<file path="src/rtl/ssb_mod_seq_if.sv">
// Control/status bundle between the SSB sequencer and its controller.
// The master side drives requests and config; the slave side is the sequencer.
interface ssb_mod_seq_if #(
   parameter int PINC_W = 32
);
   logic              start;
   logic              stop;
   logic              in_valid;
   logic              cfg_we;
   logic [PINC_W-1:0] cfg_pinc;
   logic [PINC_W-1:0] pinc;
   logic              core_sclr;
   logic              dds_ce;
   logic              mul_ce;
   logic              add_ce;
   logic              out_valid;
   logic              busy;
   logic              cfg_err;

   modport master (
      output start, stop, in_valid, cfg_we, cfg_pinc,
      input  pinc, core_sclr, dds_ce, mul_ce, add_ce,
      input  out_valid, busy, cfg_err
   );

   modport slave (
      input  start, stop, in_valid, cfg_we, cfg_pinc,
      output pinc, core_sclr, dds_ce, mul_ce, add_ce,
      output out_valid, busy, cfg_err
   );
endinterface

</file>
<file path="src/rtl/ssb_mod_seq.sv">
// SSB datapath sequencer: clear -> prime -> run -> drain, with a
// result-aligned valid pipe and the session-locked DDS phase increment.
module ssb_mod_seq #(
   parameter int                DDS_LAT  = 6,
   parameter int                MUL_LAT  = 4,
   parameter int                ADD_LAT  = 2,
   parameter int                CLR_CYC  = 4,
   parameter int                PINC_W   = 32,
   parameter logic [PINC_W-1:0] PINC_RST = 32'h0100_0000
) (
   input logic          clk,
   input logic          rst,
   ssb_mod_seq_if.slave bus
);

   localparam int PL   = MUL_LAT + ADD_LAT;
   localparam int CM0  = (CLR_CYC > DDS_LAT) ? CLR_CYC : DDS_LAT;
   localparam int CMAX = (CM0 > PL) ? CM0 : PL;
   localparam int CW   = (CMAX > 1) ? $clog2(CMAX) : 1;

   typedef enum logic [2:0] {
      S_IDLE,
      S_CLEAR,
      S_PRIME,
      S_RUN,
      S_DRAIN
   } state_t;

   state_t            r_state;
   state_t            w_state;
   logic [CW-1:0]     r_cnt;
   logic [CW-1:0]     w_cnt;
   logic [PL-1:0]     r_pipe;
   logic [PL-1:0]     w_pipe;
   logic [PINC_W-1:0] r_pinc;
   logic              r_sclr;
   logic              r_dds;
   logic              r_mul;
   logic              r_add;
   logic              r_busy;
   logic              r_err;
   logic              w_sclr;
   logic              w_dds;
   logic              w_mul;
   logic              w_add;
   logic              w_shift_in;
   logic              w_cnt_zero;

   assign w_cnt_zero = (r_cnt == '0);

   // Enables are computed for the next state so they land with it.
   always_comb begin
      w_state = r_state;
      w_cnt   = r_cnt;
      w_sclr  = 1'b0;
      w_dds   = 1'b0;
      w_mul   = 1'b0;
      w_add   = 1'b0;
      unique case (r_state)
         S_IDLE: begin
            if (bus.start) begin
               w_state = S_CLEAR;
               w_cnt   = CW'(CLR_CYC - 1);
               w_sclr  = 1'b1;
            end
         end
         S_CLEAR: begin
            if (bus.stop) begin
               w_state = S_IDLE;
               w_cnt   = '0;
            end else if (w_cnt_zero) begin
               w_state = S_PRIME;
               w_cnt   = CW'(DDS_LAT - 1);
               w_dds   = 1'b1;
            end else begin
               w_cnt  = r_cnt - 1'b1;
               w_sclr = 1'b1;
            end
         end
         S_PRIME: begin
            if (bus.stop) begin
               w_state = S_IDLE;
               w_cnt   = '0;
            end else if (w_cnt_zero) begin
               w_state = S_RUN;
               w_cnt   = '0;
               w_dds   = 1'b1;
               w_mul   = 1'b1;
               w_add   = 1'b1;
            end else begin
               w_cnt = r_cnt - 1'b1;
               w_dds = 1'b1;
            end
         end
         S_RUN: begin
            w_dds = 1'b1;
            w_mul = 1'b1;
            w_add = 1'b1;
            if (bus.stop) begin
               w_state = S_DRAIN;
               w_cnt   = CW'(PL - 1);
            end
         end
         S_DRAIN: begin
            if (w_cnt_zero) begin
               w_state = S_IDLE;
               w_cnt   = '0;
            end else begin
               w_cnt = r_cnt - 1'b1;
               w_dds = 1'b1;
               w_mul = 1'b1;
               w_add = 1'b1;
            end
         end
         default: begin
            w_state = S_IDLE;
            w_cnt   = '0;
         end
      endcase
   end

   assign w_shift_in = (r_state == S_RUN) && bus.in_valid;

   always_comb begin
      w_pipe = '0;
      if ((r_state == S_RUN || r_state == S_DRAIN) && w_state != S_IDLE)
         w_pipe = (r_pipe << 1) | PL'(w_shift_in);
   end

   always_ff @(posedge clk or negedge rst) begin
      if (!rst) begin
         r_state <= S_IDLE;
         r_cnt   <= '0;
         r_pipe  <= '0;
         r_sclr  <= 1'b0;
         r_dds   <= 1'b0;
         r_mul   <= 1'b0;
         r_add   <= 1'b0;
         r_busy  <= 1'b0;
      end else begin
         r_state <= w_state;
         r_cnt   <= w_cnt;
         r_pipe  <= w_pipe;
         r_sclr  <= w_sclr;
         r_dds   <= w_dds;
         r_mul   <= w_mul;
         r_add   <= w_add;
         r_busy  <= (w_state != S_IDLE);
      end
   end

   // Phase increment is frozen for the whole session.
   always_ff @(posedge clk or negedge rst) begin
      if (!rst) begin
         r_pinc <= PINC_RST;
         r_err  <= 1'b0;
      end else begin
         r_err <= bus.cfg_we && (r_state != S_IDLE);
         if (bus.cfg_we && r_state == S_IDLE)
            r_pinc <= bus.cfg_pinc;
      end
   end

   assign bus.pinc      = r_pinc;
   assign bus.core_sclr = r_sclr;
   assign bus.dds_ce    = r_dds;
   assign bus.mul_ce    = r_mul;
   assign bus.add_ce    = r_add;
   assign bus.out_valid = r_pipe[PL-1];
   assign bus.busy      = r_busy;
   assign bus.cfg_err   = r_err;

endmodule

</file>
<file path="src/flat_wrapper.sv">
// flat-port wrapper written by rule: the top's interface ports become plain ports
module ssb_mod_seq_flat 
#(
   parameter int                DDS_LAT  = 6,
   parameter int                MUL_LAT  = 4,
   parameter int                ADD_LAT  = 2,
   parameter int                CLR_CYC  = 4,
   parameter int                PINC_W   = 32,
   parameter logic [PINC_W-1:0] PINC_RST = 32'h0100_0000
)
  (clk, rst, bus_start, bus_stop, bus_in_valid, bus_cfg_we, bus_cfg_pinc, bus_pinc, bus_core_sclr, bus_dds_ce, bus_mul_ce, bus_add_ce, bus_out_valid, bus_busy, bus_cfg_err);
  ssb_mod_seq_if #(.PINC_W(PINC_W)) bus_i ();
  input logic clk;
  input logic rst;
  input wire logic [$bits(bus_i.start)-1:0] bus_start;
  input wire logic [$bits(bus_i.stop)-1:0] bus_stop;
  input wire logic [$bits(bus_i.in_valid)-1:0] bus_in_valid;
  input wire logic [$bits(bus_i.cfg_we)-1:0] bus_cfg_we;
  input wire logic [$bits(bus_i.cfg_pinc)-1:0] bus_cfg_pinc;
  output wire logic [$bits(bus_i.pinc)-1:0] bus_pinc;
  output wire logic [$bits(bus_i.core_sclr)-1:0] bus_core_sclr;
  output wire logic [$bits(bus_i.dds_ce)-1:0] bus_dds_ce;
  output wire logic [$bits(bus_i.mul_ce)-1:0] bus_mul_ce;
  output wire logic [$bits(bus_i.add_ce)-1:0] bus_add_ce;
  output wire logic [$bits(bus_i.out_valid)-1:0] bus_out_valid;
  output wire logic [$bits(bus_i.busy)-1:0] bus_busy;
  output wire logic [$bits(bus_i.cfg_err)-1:0] bus_cfg_err;
  assign bus_i.start = bus_start;
  assign bus_i.stop = bus_stop;
  assign bus_i.in_valid = bus_in_valid;
  assign bus_i.cfg_we = bus_cfg_we;
  assign bus_i.cfg_pinc = bus_cfg_pinc;
  assign bus_pinc = bus_i.pinc;
  assign bus_core_sclr = bus_i.core_sclr;
  assign bus_dds_ce = bus_i.dds_ce;
  assign bus_mul_ce = bus_i.mul_ce;
  assign bus_add_ce = bus_i.add_ce;
  assign bus_out_valid = bus_i.out_valid;
  assign bus_busy = bus_i.busy;
  assign bus_cfg_err = bus_i.cfg_err;
  ssb_mod_seq #(.DDS_LAT(DDS_LAT), .MUL_LAT(MUL_LAT), .ADD_LAT(ADD_LAT), .CLR_CYC(CLR_CYC), .PINC_W(PINC_W), .PINC_RST(PINC_RST)) u_core (.clk(clk), .rst(rst), .bus(bus_i));
endmodule
</file>
<file path="config.mk">
export PLATFORM = asap7
export DESIGN_NAME = ssb_mod_seq_flat
export DESIGN_NICKNAME = d
export VERILOG_FILES = /design/src/rtl/ssb_mod_seq_if.sv /design/src/rtl/ssb_mod_seq.sv /design/src/flat_wrapper.sv
export SDC_FILE = /design/constraint.sdc
export NUM_CORES = 1
export LEC_CHECK = 0
export BUFFER_PORTS_ARGS = -buffer_cell BUFx2_ASAP7_75t_R
export CAP_MARGIN = 20
export CORE_MARGIN = 3
export CORE_UTILIZATION = 30
export CORNER = TC
export CTS_BUF_LIST = BUFx16f_ASAP7_75t_R
export CTS_CLUSTER_SIZE = 25
export DETAILED_ROUTE_END_ITERATION = 12
export SLEW_MARGIN = 20
export SYNTH_ARGS = -nofsm -noshare
export SYNTH_HDL_FRONTEND = slang
export SYNTH_SLANG_ARGS = --single-unit
</file>
<file path="constraint.sdc">
# times in ps, capacitances in fF
create_clock -name clk -period 567 [get_ports clk]
set_input_delay 0 -clock clk [delete_from_list [all_inputs] [get_ports clk]]
set_output_delay 0 -clock clk [all_outputs]
set_load 3 [all_outputs]
</file>
* After elaboration in Yosys (flattened, before gate mapping) *
Cells that the tools add are included.

operators by class
  $add $sub $neg = 1
  eq/ne operators = 6
  multiplexer cells = 25
  bitwise logic cells = 1
  reductions and logical operators = 10

operator list
  kind                                                 number
  two-way mux 3 bit                                    13
  one-hot mux 3 bit (5 select lines)                   2
  equality test 3 x 2 -> 1 bit, second input constant  2
  zero test 3 bit                                      2
  two-way mux 1 bit                                    6
  two-way mux 6 bit                                    1
  OR 6 x 1 -> 6 bit                                    1
  nonzero test 3 bit                                   2
  logical AND 1 bit                                    4
  inequality test 2 bit, second input constant         2
  one-hot mux 1 bit (4 select lines)                   1
  equality test 3 x 1 -> 1 bit, second input constant  1
  equality test 3 bit, second input constant           1
  one-hot mux 1 bit (3 select lines)                   1
  subtractor 3 x 1 -> 3 bit, second input constant     1
  one-hot mux 1 bit (2 select lines)                   1
  AND reduction 2 bit                                  1
  logical OR 1 bit                                     1

storage, ports and cells
  bits in registers = 49
  input bits = 38
  output and inout bits = 39
  logic and storage cells = 52

* Logic depth before layout (Yosys ltp) *
Gate-level depths: netlist of the first run.

  depth in word-level cells = 7
  gate-level depth with buffers = 6
  depth with buffers taken out = 5

* Worst setup path before layout of the first run *
Ideal clock, no wire load.

  kind = flip-flop to flip-flop
  start point = register u_core.r_state[0]
  end point = register u_core.r_busy, in the netlist u_core.bus.busy
  setup time = 18.5 ps
  data arrival time = 222.7 ps
  required time = 548.5 ps
  slack = 325.7 ps
  stages on the path, launching flop included = 7
  path buffers = 1
  clock period less this slack = 241.3 ps
  cells stage by stage = DFFASRHQNx1 INVx2 AND4x2 AO32x1 BUFx3 OR2x6 OR2x6

on the way
  elaborated cells on any way between the ends = 14
  those cells by class = eq/ne (4); mux (8); reduce/logical (2)

RTL lines
  item                                               RTL line            source
  start, declared                                    ssb_mod_seq.sv:29   state_t r_state;
  start signal, assigned                             ssb_mod_seq.sv:141  r_state <= w_state;
  equality test 3 bit, or another cell as far along  ssb_mod_seq.sv:59   unique case (r_state)
  one-hot mux 3 bit (5 select lines) *               ssb_mod_seq.sv:59
  via u_core.w_state[1]                              ssb_mod_seq.sv:30   state_t w_state;
  nonzero test 3 bit *                               ssb_mod_seq.sv:148  r_busy <= (w_state != S_IDLE);
  end signal, assigned                               ssb_mod_seq.sv:148
  end, declared                                      ssb_mod_seq.sv:40   logic r_busy;

Mark *: on every way through the listed nets, which the timed path passes. The rest lies on a longest branch.
A chain may end at the register's enable or synchronous reset.

* Final worst setup path of the first run *
  start point = register u_core.r_state[2]
  end point = register u_core.r_pinc[28], in the netlist u_core.bus.pinc[28]

on the way
  word-level cells in the longest chain between the ends = 2

ends and longest elaborated chain
  item                  RTL line            source
  zero test 3 bit       ssb_mod_seq.sv:159  if (bus.cfg_we && r_state == S_IDLE)
  logical AND 1 bit     ssb_mod_seq.sv:159
  end signal, assigned  ssb_mod_seq.sv:160  r_pinc <= bus.cfg_pinc;
  end, declared         ssb_mod_seq.sv:35   logic [PINC_W-1:0] r_pinc;

No other way between the ends.

==> results by group, run 1 <==
Run status
  • Status: finished with violations
  • Failing checks: hold timing

Clock network
  • Reg clk slew, reported paths: 12 ps
  • Post-CTS setup buffers: 0
  • H-tree depth: 2
  • Worst skew pair latency: a little over 40 ps
  • Clk root buf: BUFx16f
  • Total CTS buffers: 5
  • Max clock buf depth: 2
  • TritonCTS Sinks: 49
  • TritonCTS clock tree: done

Logic synthesis
  • XOR/XNOR Fraction of Synth Area: 0
  • Compound-Gate Fraction of Synth Area: 0.158
  • Sequential fraction of the synthesis area: 0.574
  • Synth area leader: DFFASRHQNx1
  • Top cells by area, synth: DFFASRHQNx1, AO21x1, AND3x1
  • Synth top area share: 0.574
  • YS warnings: 1
  • Syn Area/Cell: between 0.1 and 0.15 µm²
  • Adder-Cell Fraction of Synth Area: 0
  • Yosys reg bits: 49
  • Synth Cell Area: about 32 µm²
  • Syn Inst Count: about 220
  • Main combinational cell family by area after synthesis: simple AND/OR/NAND/NOR gates
  • Synth unique cells: 24
  • Post-synthesis simple-gate area fraction: 0.171

Timing
  • RSZ-0062 raised after global routing: false
  • Hold WS: -1.09 ps
  • Endpoints failing setup: 0
  • Pins Over Slew Limit: 0
  • Skew final: around 2.6 ps
  • Crit path time final: 326 ps
  • Total negative slack: 0 ps
  • Worst-margin pin slew: roughly 220 ps
  • Number of failing hold endpoints at the final stage: 6
  • Period utilisation layout: 0.575
  • F_max: between 3 and 4 GHz
  • Slew headroom: 0.322

Detailed routing
  • Via count: 2,479
  • Vias/cell: ~5.5
  • Routed Wire Length: roughly 850 µm
  • Number of remaining DRC errors: 0
  • Final ANT Viol Nets: 0
  • Drt initial violations: between 50 and 60
  • Number of iterations in the first detailed-routing pass: 2
  • Per-cell routed wire length: 1.87 µm

Global route
  • Aggregate global-route resource usage: 0.0384
  • Vias in the first global route: around 2,400
  • Largest net degree at the start of global routing: 50
  • Grt ovf: 0
  • First-pass GRT wire length: roughly 1300 µm

Floorplan
  • I/O pins: 77
  • Die Wd: roughly 16 µm
  • Row count: 37
  • Core ar.: roughly 100 µm²
  • Die Span Y: 16.4 µm
  • Die Footprint: between 200 and 300 µm²
  • Starting Density: 0.314

Worst setup path
  • CP max FO: 19
  • Family with the most delay on the worst path: simple AND/OR/NAND/NOR gates
  • CP cell instances: AND3x1, NAND2x1, BUFx3, OR2x2, OA21x2
  • Buf+Inv Stages, Crit Path: 1
  • WS Path Type: flop to flop
  • Critical path startpoint category: flop
  • Slowest CP cell: DFFASRHQNx1
  • Slowest cell delay on critical path: slightly above 100 ps
  • Crit. End Element: flop
  • CP Data Arrival Time: approximately 350 ps
  • CP Data Required Time: slightly below 600 ps

Power
  • VDD IR max: around 3.5 mV
  • P_leak: roughly 30 nW
  • Total chip power: between 0.0005 and 0.0006 W
  • Pwr dens: between 10,000 and 15,000 nW/µm²

Final layout
  • Layout cell share with drive strength beyond 1: 0.392
  • Layout Cells excl Fill: approximately 450
  • Fin util: 0.445
  • Most frequent cells in the layout: BUFx2, DFFASRHQNx1, TIEHIx1
  • N_diodes: 0
  • Final net count: 415
  • Area Overhead vs Synth: 41.5%
  • Most common cell after layout, fill and taps aside: BUFx2

Placed design
  • DP HPWL: ~660 µm
  • Placer Congestion: around 0.55
  • IO Port Bufs: 76
  • Dpl cells: between 400 and 500

Hold path
  • HP Class: input pin to asynchronous set/reset pin

Job
  • Max Cap Viol: 0
final timing paths:
check,start,to,slack (ps),cells after the start
min in group clk,bus_start,u_core.r_state[0],5,3
max reg2reg,u_core.r_state[2],u_core.bus.pinc[28],241,5
min reg2reg,u_core.r_pipe[1],u_core.r_pipe[2],53,1
max in group asynchronous,rst,u_core.bus.pinc[24],475,1
max,u_core.r_state[2],u_core.bus.pinc[28],241,5
min,rst,u_core.bus.dds_ce,-1,1
cells by family after synthesis:
family / count (synthesis)
simple gates: 59
other cells: 1
flops: 49
compound gates: 53
buf+inv: 59
area by class of cell:
type / count / area (µm²)
Timing Repair Buffer: 115 / 8.43
Clock inverter: 3 / 0.262
Sequential cell: 49 / 18.6
Multi-Input combinational cell: 112 / 10.6
Tap cell: 74 / 2.16
Inverter: 45 / 2.00
Tie cell: 49 / 2.14
Fill cell: 532 / 57.2
Clock buffer: 5 / 1.60
repair_timing:
| action | 4_1_cts | 5_1_grt |
|---|---|---|
| hold endpoints to repair | 36 | 0 |
| hold buffers | 36 | 0 |
| resized for setup | 0 | 0 |
where the power goes:
part	internal, W	switching (W)
Clock	0.0000638	0.0000411
Sequential	0.000155	0.0000190
Combinational	0.000112	0.000133
state kept, by name (all words and copies together), names as in the netlist:
name / flops
u_core.bus.busy: 1
u_core.r_pipe: 6
u_core.bus.dds_ce: 1
u_core.bus.cfg_err: 1
u_core.bus.pinc: 32
u_core.r_cnt: 3
u_core.r_state: 3
u_core.bus.core_sclr: 1
u_core.bus.mul_ce: 1
synth_stat cells:
library cell,instances
AOI22x1,1
BUFx6f,1
BUFx2,12
OR3x1,1
AND3x1,32
AO22x1,1
OA211x2,1
AO21x1,36
OR2x2,5
TIEHIx1,1
NOR2x1,7
AND2x2,2
INVx2,2
OR2x6,2
AO32x1,6
INVx1,43
OR2x4,1
AND2x4,2
DFFASRHQNx1,49
BUFx3,1
NAND2x1,5
AND4x2,2
OA22x2,1
OA21x2,7
metrics by stage:
stage	setup slack [ps]	hold WS, ps	cell area, µm²
global route	227	5.35	45.8
global placement	251	20.7	41.3
detailed placement	247	20.5	41.3
finish	241	-1.09	45.8
CTS	243	4.37	45.8
floorplan	326	-26.7	34.5
layer usage:
layer | share of wire | vias up | global-route usage | routed length (µm)
M1 | - | 971 | - | -
M2 | 0.36 | 1314 | 0.0779 | 308
M3 | 0.41 | 148 | 0.0650 | 345
M4 | 0.14 | 46 | 0.0262 | 116
M5 | 0.089 | 0 | 0.0219 | 75
M6 | 0 | 0 | 0 | 0
M7 | 0 | - | 0 | 0
Note: power is estimated with default switching activity, not from simulation.
==> inputs of run 2 (changes only) <==
--- a/config.mk
+++ b/config.mk
@@ -5,6 +5,7 @@
 export SDC_FILE = /design/constraint.sdc
 export NUM_CORES = 1
 export LEC_CHECK = 0
+export ABC_AREA = 1
 export BUFFER_PORTS_ARGS = -buffer_cell BUFx2_ASAP7_75t_R
 export CAP_MARGIN = 20
 export CORE_MARGIN = 3
==> constraint.sdc (replaced) <==
# times in ps, capacitances in fF
create_clock -name clk -period 290 [get_ports clk]
set_input_delay 0 -clock clk [delete_from_list [all_inputs] [get_ports clk]]
set_output_delay 0 -clock clk [all_outputs]
set_load 3 [all_outputs]
==> run 2 against run 1 <==
The run now ends clean. Clock power increased by 91%. Synthesized area increased by 6.3%. Highest routed layer unchanged. Synthesized cell count increased by 5.0%. Register-to-register slack got worse by 220 ps. Die area increased by 4.0%. Design area increased by 5.0%. Combinational power increased by 110%. Cell count increased by 4.6%.
==> results by group, run 2 <==
Run status
  • Status: finished, final reports clean

Final layout
  • Fillers: 554 (+4.1%)
  • Most common cell after layout, fill and taps aside: BUFx2
  • Most frequent cells in the layout: BUFx2, INVx1, DFFASRHQNx1, TIEHIx1, AND3x1
  • Layout Cells excl Fill: 473 (+4.6%)
  • Storage element area: 18.6 µm² (unchanged)
  • Final net count: 434 (+4.6%)
  • Area Overhead vs Synth: 39.8%
  • Layout cell share with drive strength beyond 1: 0.436 (+0.0442)
  • N_diodes: 0 (unchanged)
  • Footprint of the multi-input gates: 12.2 µm² (+15%)
  • Max reg flops: 32 (unchanged)

Detailed routing
  • Routed Wire Length: 886 µm (+4.7%)
  • WL M3: 386 µm (+12%)
  • Drt initial violations: 36 (-36%)
  • Number of remaining DRC errors: 0 (unchanged)
  • M4 wire length: 71 µm (-39%)
  • Vias/cell: 5.41 (-1.3%)
  • Total routed wire length on the M2 layer: 355 µm (+15%)
  • Per-cell routed wire length: 1.87 µm (about the same)
  • Final ANT Viol Nets: 0 (unchanged)
  • Max layer used: M5
  • Via count: 2,560 (+3.3%)
  • Number of iterations in the first detailed-routing pass: 3 (+1)

Floorplan
  • Row count: 38 (+2.7%)
  • Die Footprint: 279 µm² (+4.0%)
  • Starting Density: 0.315 (+0.00112)
  • Core ar.: 109 µm² (+5.9%)
  • Die Span Y: 16.7 µm (+2.0%)
  • I/O pins: 77 (unchanged)
  • Die Wd: 16.7 µm (+2.0%)

Timing
  • Total negative slack: 0 ps (unchanged)
  • Period utilisation layout: 0.929 (+0.354)
  • F_max: 3.71 GHz (+21%)
  • Crit path time final: 270 ps (-56.5 ps)
  • Number of failing hold endpoints at the final stage: 0 (-6)
  • Pins Over Slew Limit: 0 (unchanged)
  • Slew headroom: 0.624 (+0.302)
  • Endpoints failing setup: 0 (unchanged)
  • Worst-margin pin slew: 120 ps (-96.7 ps)
  • RSZ-0062 raised after global routing: false
  • Skew final: 3.07 ps (+0.495 ps)

Logic synthesis
  • Synth top area share: 0.540 (-0.0340)
  • Synth Cell Area: 34.4 µm² (+6.3%)
  • Ys async rst share: 1.00 (unchanged)
  • Ys flop type: DFFASRHQNx1
  • YS warnings: 1 (unchanged)
  • Syn Area/Cell: 0.148 µm² (+1.3%)
  • Yosys reg bits: 49 (unchanged)
  • Post-synth top cells: INVx1, DFFASRHQNx1, AND3x1, AO21x2, NOR2x1
  • Synth unique cells: 22 (-8.3%)
  • Syn Inst Count: 232 (+5.0%)
  • Synth area leader: DFFASRHQNx1
  • Count leader, synth: INVx1
  • Top cells by area, synth: DFFASRHQNx1, AO21x2, AND3x1
  • Sequential fraction of the synthesis area: 0.540 (-0.0340)

Clock network
  • Reg clk slew, reported paths: 14 ps (+2 ps)
  • Worst skew pair latency: 42 ps (about the same)
  • TritonCTS Sinks: 49 (unchanged)
  • Total CTS buffers: 5 (unchanged)
  • Post-CTS setup buffers: 0 (unchanged)
  • H-tree depth: 2 (unchanged)
  • TritonCTS clock tree: done
  • Clk root buf: BUFx16f
  • Max clock buf depth: 2 (unchanged)

Global route
  • First-pass GRT wire length: 1360 µm (+4.9%)
  • Vias in the first global route: 2,488 (+2.3%)
  • Aggregate global-route resource usage: 0.0382 (-0.000207)
  • Largest net degree at the start of global routing: 35 (-30%)
  • Grt ovf: 0 (unchanged)

Worst setup path
  • Buf+Inv Stages, Crit Path: 1 (unchanged)
  • CP Data Arrival Time: 292 ps (-57 ps)
  • Slowest cell delay on critical path: 79 ps (-24 ps)
  • CP max FO: 34 (+15)
  • Flop2flop setup slack: 20 ps (-221 ps)
  • CP cell instances: NAND2x2, NOR2x2, BUFx3, AND3x1, AO21x2
  • Slowest CP cell: DFFASRHQNx1
  • Family with the most delay on the worst path: simple AND/OR/NAND/NOR gates
  • WS Path Type: flop to flop
  • CP Data Required Time: 312 ps (-278 ps)
  • Critical path startpoint category: flop
  • Crit. End Element: flop

Placed design
  • Dpl cells: 426 (+4.4%)
  • Placer Congestion: 0.508 (-7.0%)
  • DP HPWL: 672 µm (+2.5%)
  • IO Port Bufs: 76 (unchanged)

Power
  • VDD IR max: 8.19 mV (+130%)
  • Flop pwr share: 0.316 (-0.015)
  • Pwr dens: 22,000 nW/µm² (+93%)
  • Total chip power: 0.00106 W (+100%)
  • Clock power frac: 0.190 (-0.010)
  • P_leak: 32.1 nW (+5.3%)
  • Switching share of power: 0.394 (+0.0248)
  • Pint: 0.000643 W (+94%)
  • Comb pwr share: 0.495 (+0.026)
  • P_sw: 0.000418 W (+120%)

Hold path
  • HP Class: input pin to flop

Job
  • Max Cap Viol: 0 (unchanged)
run 2: cell types whose count changed after synthesis, sizes merged, moves of 4 or more:
cell	change
AO21	-4
AO32	-6
AOI21	+8
NAND2	+6
INV	+6
OAI21	+6
OA21	-6
NOR2	+9
OR2	-8
run 2: logic make-up (layout without fill, tap and decap cells):
kind of cell           after synthesis  after routing  share of synthesized area
and+or+nand+nor                     73             73                      0.211
DFF                                 49             49                      0.540
buffers and inverters               62            179                      0.104
AOI/OAI and AO/OA                   47             47                      0.144
other                                1             49                    0.00127
run 2: worst paths after layout:
| check | startpoint | endpoint | cells past startpoint |
|---|---|---|---|
| setup / recovery | u_core.r_state[1] | u_core.bus.pinc[19] | 5 |
| hold / removal | bus_in_valid | u_core.r_pipe[0] | 4 |
| setup reg to reg | u_core.r_state[1] | u_core.bus.pinc[19] | 5 |
| hold reg to reg | u_core.r_pipe[3] | u_core.r_pipe[4] | 1 |
| max in group asynchronous | rst | u_core.bus.pinc[24] | 4 |
| min in group asynchronous | rst | u_core.bus.pinc[30] | 4 |
run 2: worst register-to-register path: cells and delay by family (launching register included):
kind	cells	stage delay, ps
buffers and inverters	1	46
DFF	1	79
and+or+nand+nor	3	108
AOI/OAI and AO/OA	1	17
run 2: through the flow:
| stage | utilization | hold WS, ps | area [µm²] | worst slack [ps] |
|---|---|---|---|---|
| detailed placement | 0.398 | 11.8 | 43.4 | 33.6 |
| global route | 0.441 | 8.30 | 48.1 | 15.3 |
| CTS | 0.441 | 7.80 | 48.1 | 32.1 |
| global placement | 0.398 | 12.1 | 43.4 | 37.1 |
| floorplan | - | -26.7 | 36.5 | 56.4 |
| finish | 0.441 | 8.45 | 48.1 | 20.5 |
run 2: area by class of cell:
| type | count | share of cell area |
|---|---|---|
| Inverter | 51 | 0.0470 |
| Timing Repair Buffer | 120 | 0.185 |
| Clock inverter | 3 | 0.00455 |
| Tap cell | 76 | 0.0461 |
| Sequential cell | 49 | 0.386 |
| Clock buffer | 5 | 0.0333 |
| Tie cell | 49 | 0.0445 |
| Multi-Input combinational cell | 120 | 0.254 |
run 2: power by group through the flow:
stage / Combinational, W / Clock [W] / Sequential, W
after floorplan: 0.000417 / 0 / 0.000334
after global placement: 0.000520 / 0 / 0.000337
after detailed placement: 0.000523 / 0 / 0.000339
after CTS: 0.000534 / 0.000205 / 0.000335
after global routing: 0.000556 / 0.000210 / 0.000339
final: 0.000525 / 0.000201 / 0.000335
run 2: repair_timing:
action	4_1_cts	5_1_grt
resized for setup	0	0
endpoints found under the hold margin	50	0
hold buffers	39	0
run 2: per-layer routing:
| metal | track usage | vias up |
|---|---|---|
| M1 | - | 1000 |
| M2 | 0.0828 | 1389 |
| M3 | 0.0676 | 125 |
| M4 | 0.0163 | 46 |
| M5 | 0.0214 | 0 |
| M6 | 0 | 0 |
| M7 | 0 | - |
==> inputs of run 3 (changes only) <==
--- a/config.mk
+++ b/config.mk
@@ -14,6 +14,7 @@
 export CTS_BUF_LIST = BUFx16f_ASAP7_75t_R
 export CTS_CLUSTER_SIZE = 25
 export DETAILED_ROUTE_END_ITERATION = 12
+export PLACE_DENSITY = 0.55
 export SLEW_MARGIN = 20
 export SYNTH_ARGS = -nofsm -noshare
 export SYNTH_HDL_FRONTEND = slang
==> run 3 against run 2 <==
Worst setup slack improved by 11 ps. Register-to-register slack improved by 11 ps. Maximum frequency increased by 4.1%. Via count increased by 1.2%. Critical path depth unchanged. First-iteration DRC count increased by 44%. Combinational power about the same. Critical path type unchanged. Sequential share of layout area about the same. Cell count increased by 0.21%. Clock skew increased by 0.066 ps.
==> results by group, run 3 (synthesized netlist as in run 2, its figures left out) <==
Timing
  • Final worst slack: 31.1 ps (+10.6 ps)
  • Total negative slack: 0 ps (unchanged)
  • Endpoints failing setup: 0 (unchanged)
  • Number of failing hold endpoints at the final stage: 0 (unchanged)
  • RSZ-0062 raised after global routing: false
  • F_max: 3.86 GHz (+4.1%)
  • Crit path time final: 259 ps (-10.6 ps)
  • Worst-margin pin slew: 126 ps (+5.42 ps)
  • Skew final: 3.14 ps (+0.0656 ps)
  • Slew headroom: 0.607 (-0.0169)
  • Period utilisation layout: 0.893 (-0.0366)
  • Pins Over Slew Limit: 0 (unchanged)

Clock network
  • CTS resizes: 0 (unchanged)
  • Clk root buf: BUFx16f
  • TritonCTS Sinks: 49 (unchanged)
  • Total CTS buffers: 5 (unchanged)
  • Max clock buf depth: 2 (unchanged)
  • Reg clk slew, reported paths: 13 ps (about the same)
  • TritonCTS clock tree: done
  • Worst skew pair latency: 42 ps (about the same)
  • H-tree depth: 2 (unchanged)

Final layout
  • Final net count: 435 (+0.23%)
  • N_diodes: 0 (unchanged)
  • Area Overhead vs Synth: 39.7% (about the same)
  • Most common cell after layout, fill and taps aside: BUFx2
  • Most frequent cells in the layout: BUFx2, INVx1, DFFASRHQNx1, TIEHIx1, AND3x1
  • Layout cell share with drive strength beyond 1: 0.437 (+0.00142)
  • Max reg flops: 32 (unchanged)

Global route
  • Vias in the first global route: 2,450 (-1.5%)
  • Grt ovf: 0 (unchanged)
  • First-pass GRT wire length: 1370 µm (+1.3%)
  • Largest net degree at the start of global routing: 35 (unchanged)
  • Aggregate global-route resource usage: 0.0391 (+0.000911)

Floorplan
  • Row count: 38 (unchanged)
  • Die Wd: 16.7 µm (unchanged)
  • I/O pins: 77 (unchanged)
  • Die Footprint: 279 µm² (unchanged)
  • Core ar.: 109 µm² (unchanged)
  • Starting Density: 0.315 (unchanged)
  • Die Span Y: 16.7 µm (unchanged)

Power
  • VDD IR max: 7.53 mV (-8.1%)
  • P_leak: 32.0 nW (-0.35%)
  • Pwr dens: 22,000 nW/µm² (-0.25%)

Worst setup path
  • WS Path Type: flop to flop
  • CP Data Required Time: 313 ps (about the same)
  • Crit. End Element: flop
  • CP Data Arrival Time: 282 ps (-10 ps)
  • Critical path startpoint category: flop
  • CP max FO: 34 (unchanged)

Detailed routing
  • Via count: 2,590 (+1.2%)
  • M4 wire length: 87 µm (+23%)
  • Total routed wire length on the M2 layer: 379 µm (+6.8%)
  • WL M3: 365 µm (-5.4%)
  • Final ANT Viol Nets: 0 (unchanged)
  • Routed Wire Length: 910 µm (+2.7%)
  • Number of iterations in the first detailed-routing pass: 3 (unchanged)
  • Per-cell routed wire length: 1.92 µm (+2.5%)
  • Number of remaining DRC errors: 0 (unchanged)
  • Vias/cell: 5.46 (+0.96%)
  • Drt initial violations: 52 (+44%)

Placed design
  • Pre-CTS setup slack: 34.4 ps (+0.828 ps)
  • IO Port Bufs: 76 (unchanged)
  • DP HPWL: 677 µm (+0.77%)
  • Placer Congestion: 0.505 (-0.69%)

Run status
  • Status: finished, final reports clean

Hold path
  • HP Class: input pin to flop

Job
  • Max Cap Viol: 0 (unchanged)
-- run 3: final timing paths --
kind	cells after the start	from	slack [ps]	endpoint
worst max-delay path	5	u_core.r_state[1]	31	u_core.bus.pinc[11]
max in group asynchronous	5	rst	223	u_core.r_pipe[3]
min in group asynchronous	5	rst	18	u_core.bus.pinc[24]
worst max register to register	5	u_core.r_state[1]	31	u_core.bus.pinc[11]
worst min-delay path	4	bus_start	2	u_core.bus.core_sclr
worst min register to register	1	u_core.r_pipe[3]	53	u_core.r_pipe[4]
-- run 3: metrics by stage --
step | util | hold WS, ps | area, µm² | total power [W] | instances
2_1_floorplan | - | -26.7 | 36.5 | 0.000751 | 280
3_3_place_gp | 0.398 | 18.8 | 43.4 | 0.000858 | 426
3_5_place_dp | 0.398 | 18.7 | 43.4 | 0.000861 | 426
4_1_cts | 0.441 | 0.0814 | 48.1 | 0.00107 | 474
5_1_grt | 0.441 | 1.05 | 48.1 | 0.00110 | 474
6_report | 0.441 | 1.77 | 48.1 | 0.00106 | 474
-- run 3: power by group --
group          internal [W]  leakage (nW)  switching [W]
combinational      0.000217          21.2       0.000308
sequential         0.000302          8.09      0.0000312
clock              0.000122          2.71      0.0000772
-- run 3: per-layer routing --
layer  GRT usage  share of wire  vias up
M3        0.0643           0.40      128
M6             0              0        0
M4        0.0205          0.096       51
M1             -              -     1002
M7             0              0        -
M5        0.0221          0.086        0
M2        0.0869           0.42     1409
-- run 3: cell type report --
type                       count  area [µm²]
timing repair buffer         121        8.89
tie                           49        2.14
multi-input combinational    120        12.2
inverter                      51        2.26
clock buffer                   5        1.60
tap                           76        2.22
fill                         558        61.1
sequential                    49        18.6
clock inverter                 3       0.175
-- run 3: timing repair --
action | CTS | global route
setup endpoints to repair | 0 | 0
hold endpoints to repair | 55 | 0
setup buffers | 0 | 0
hold buffers | 40 | 0
-- run 3: critical path: stages (launching register included) --
cell and delay, ps:
DFFASRHQNx1 78, NAND2x2 27, NOR2x2 19, BUFx3 54, AND3x1 39, AO21x2 17
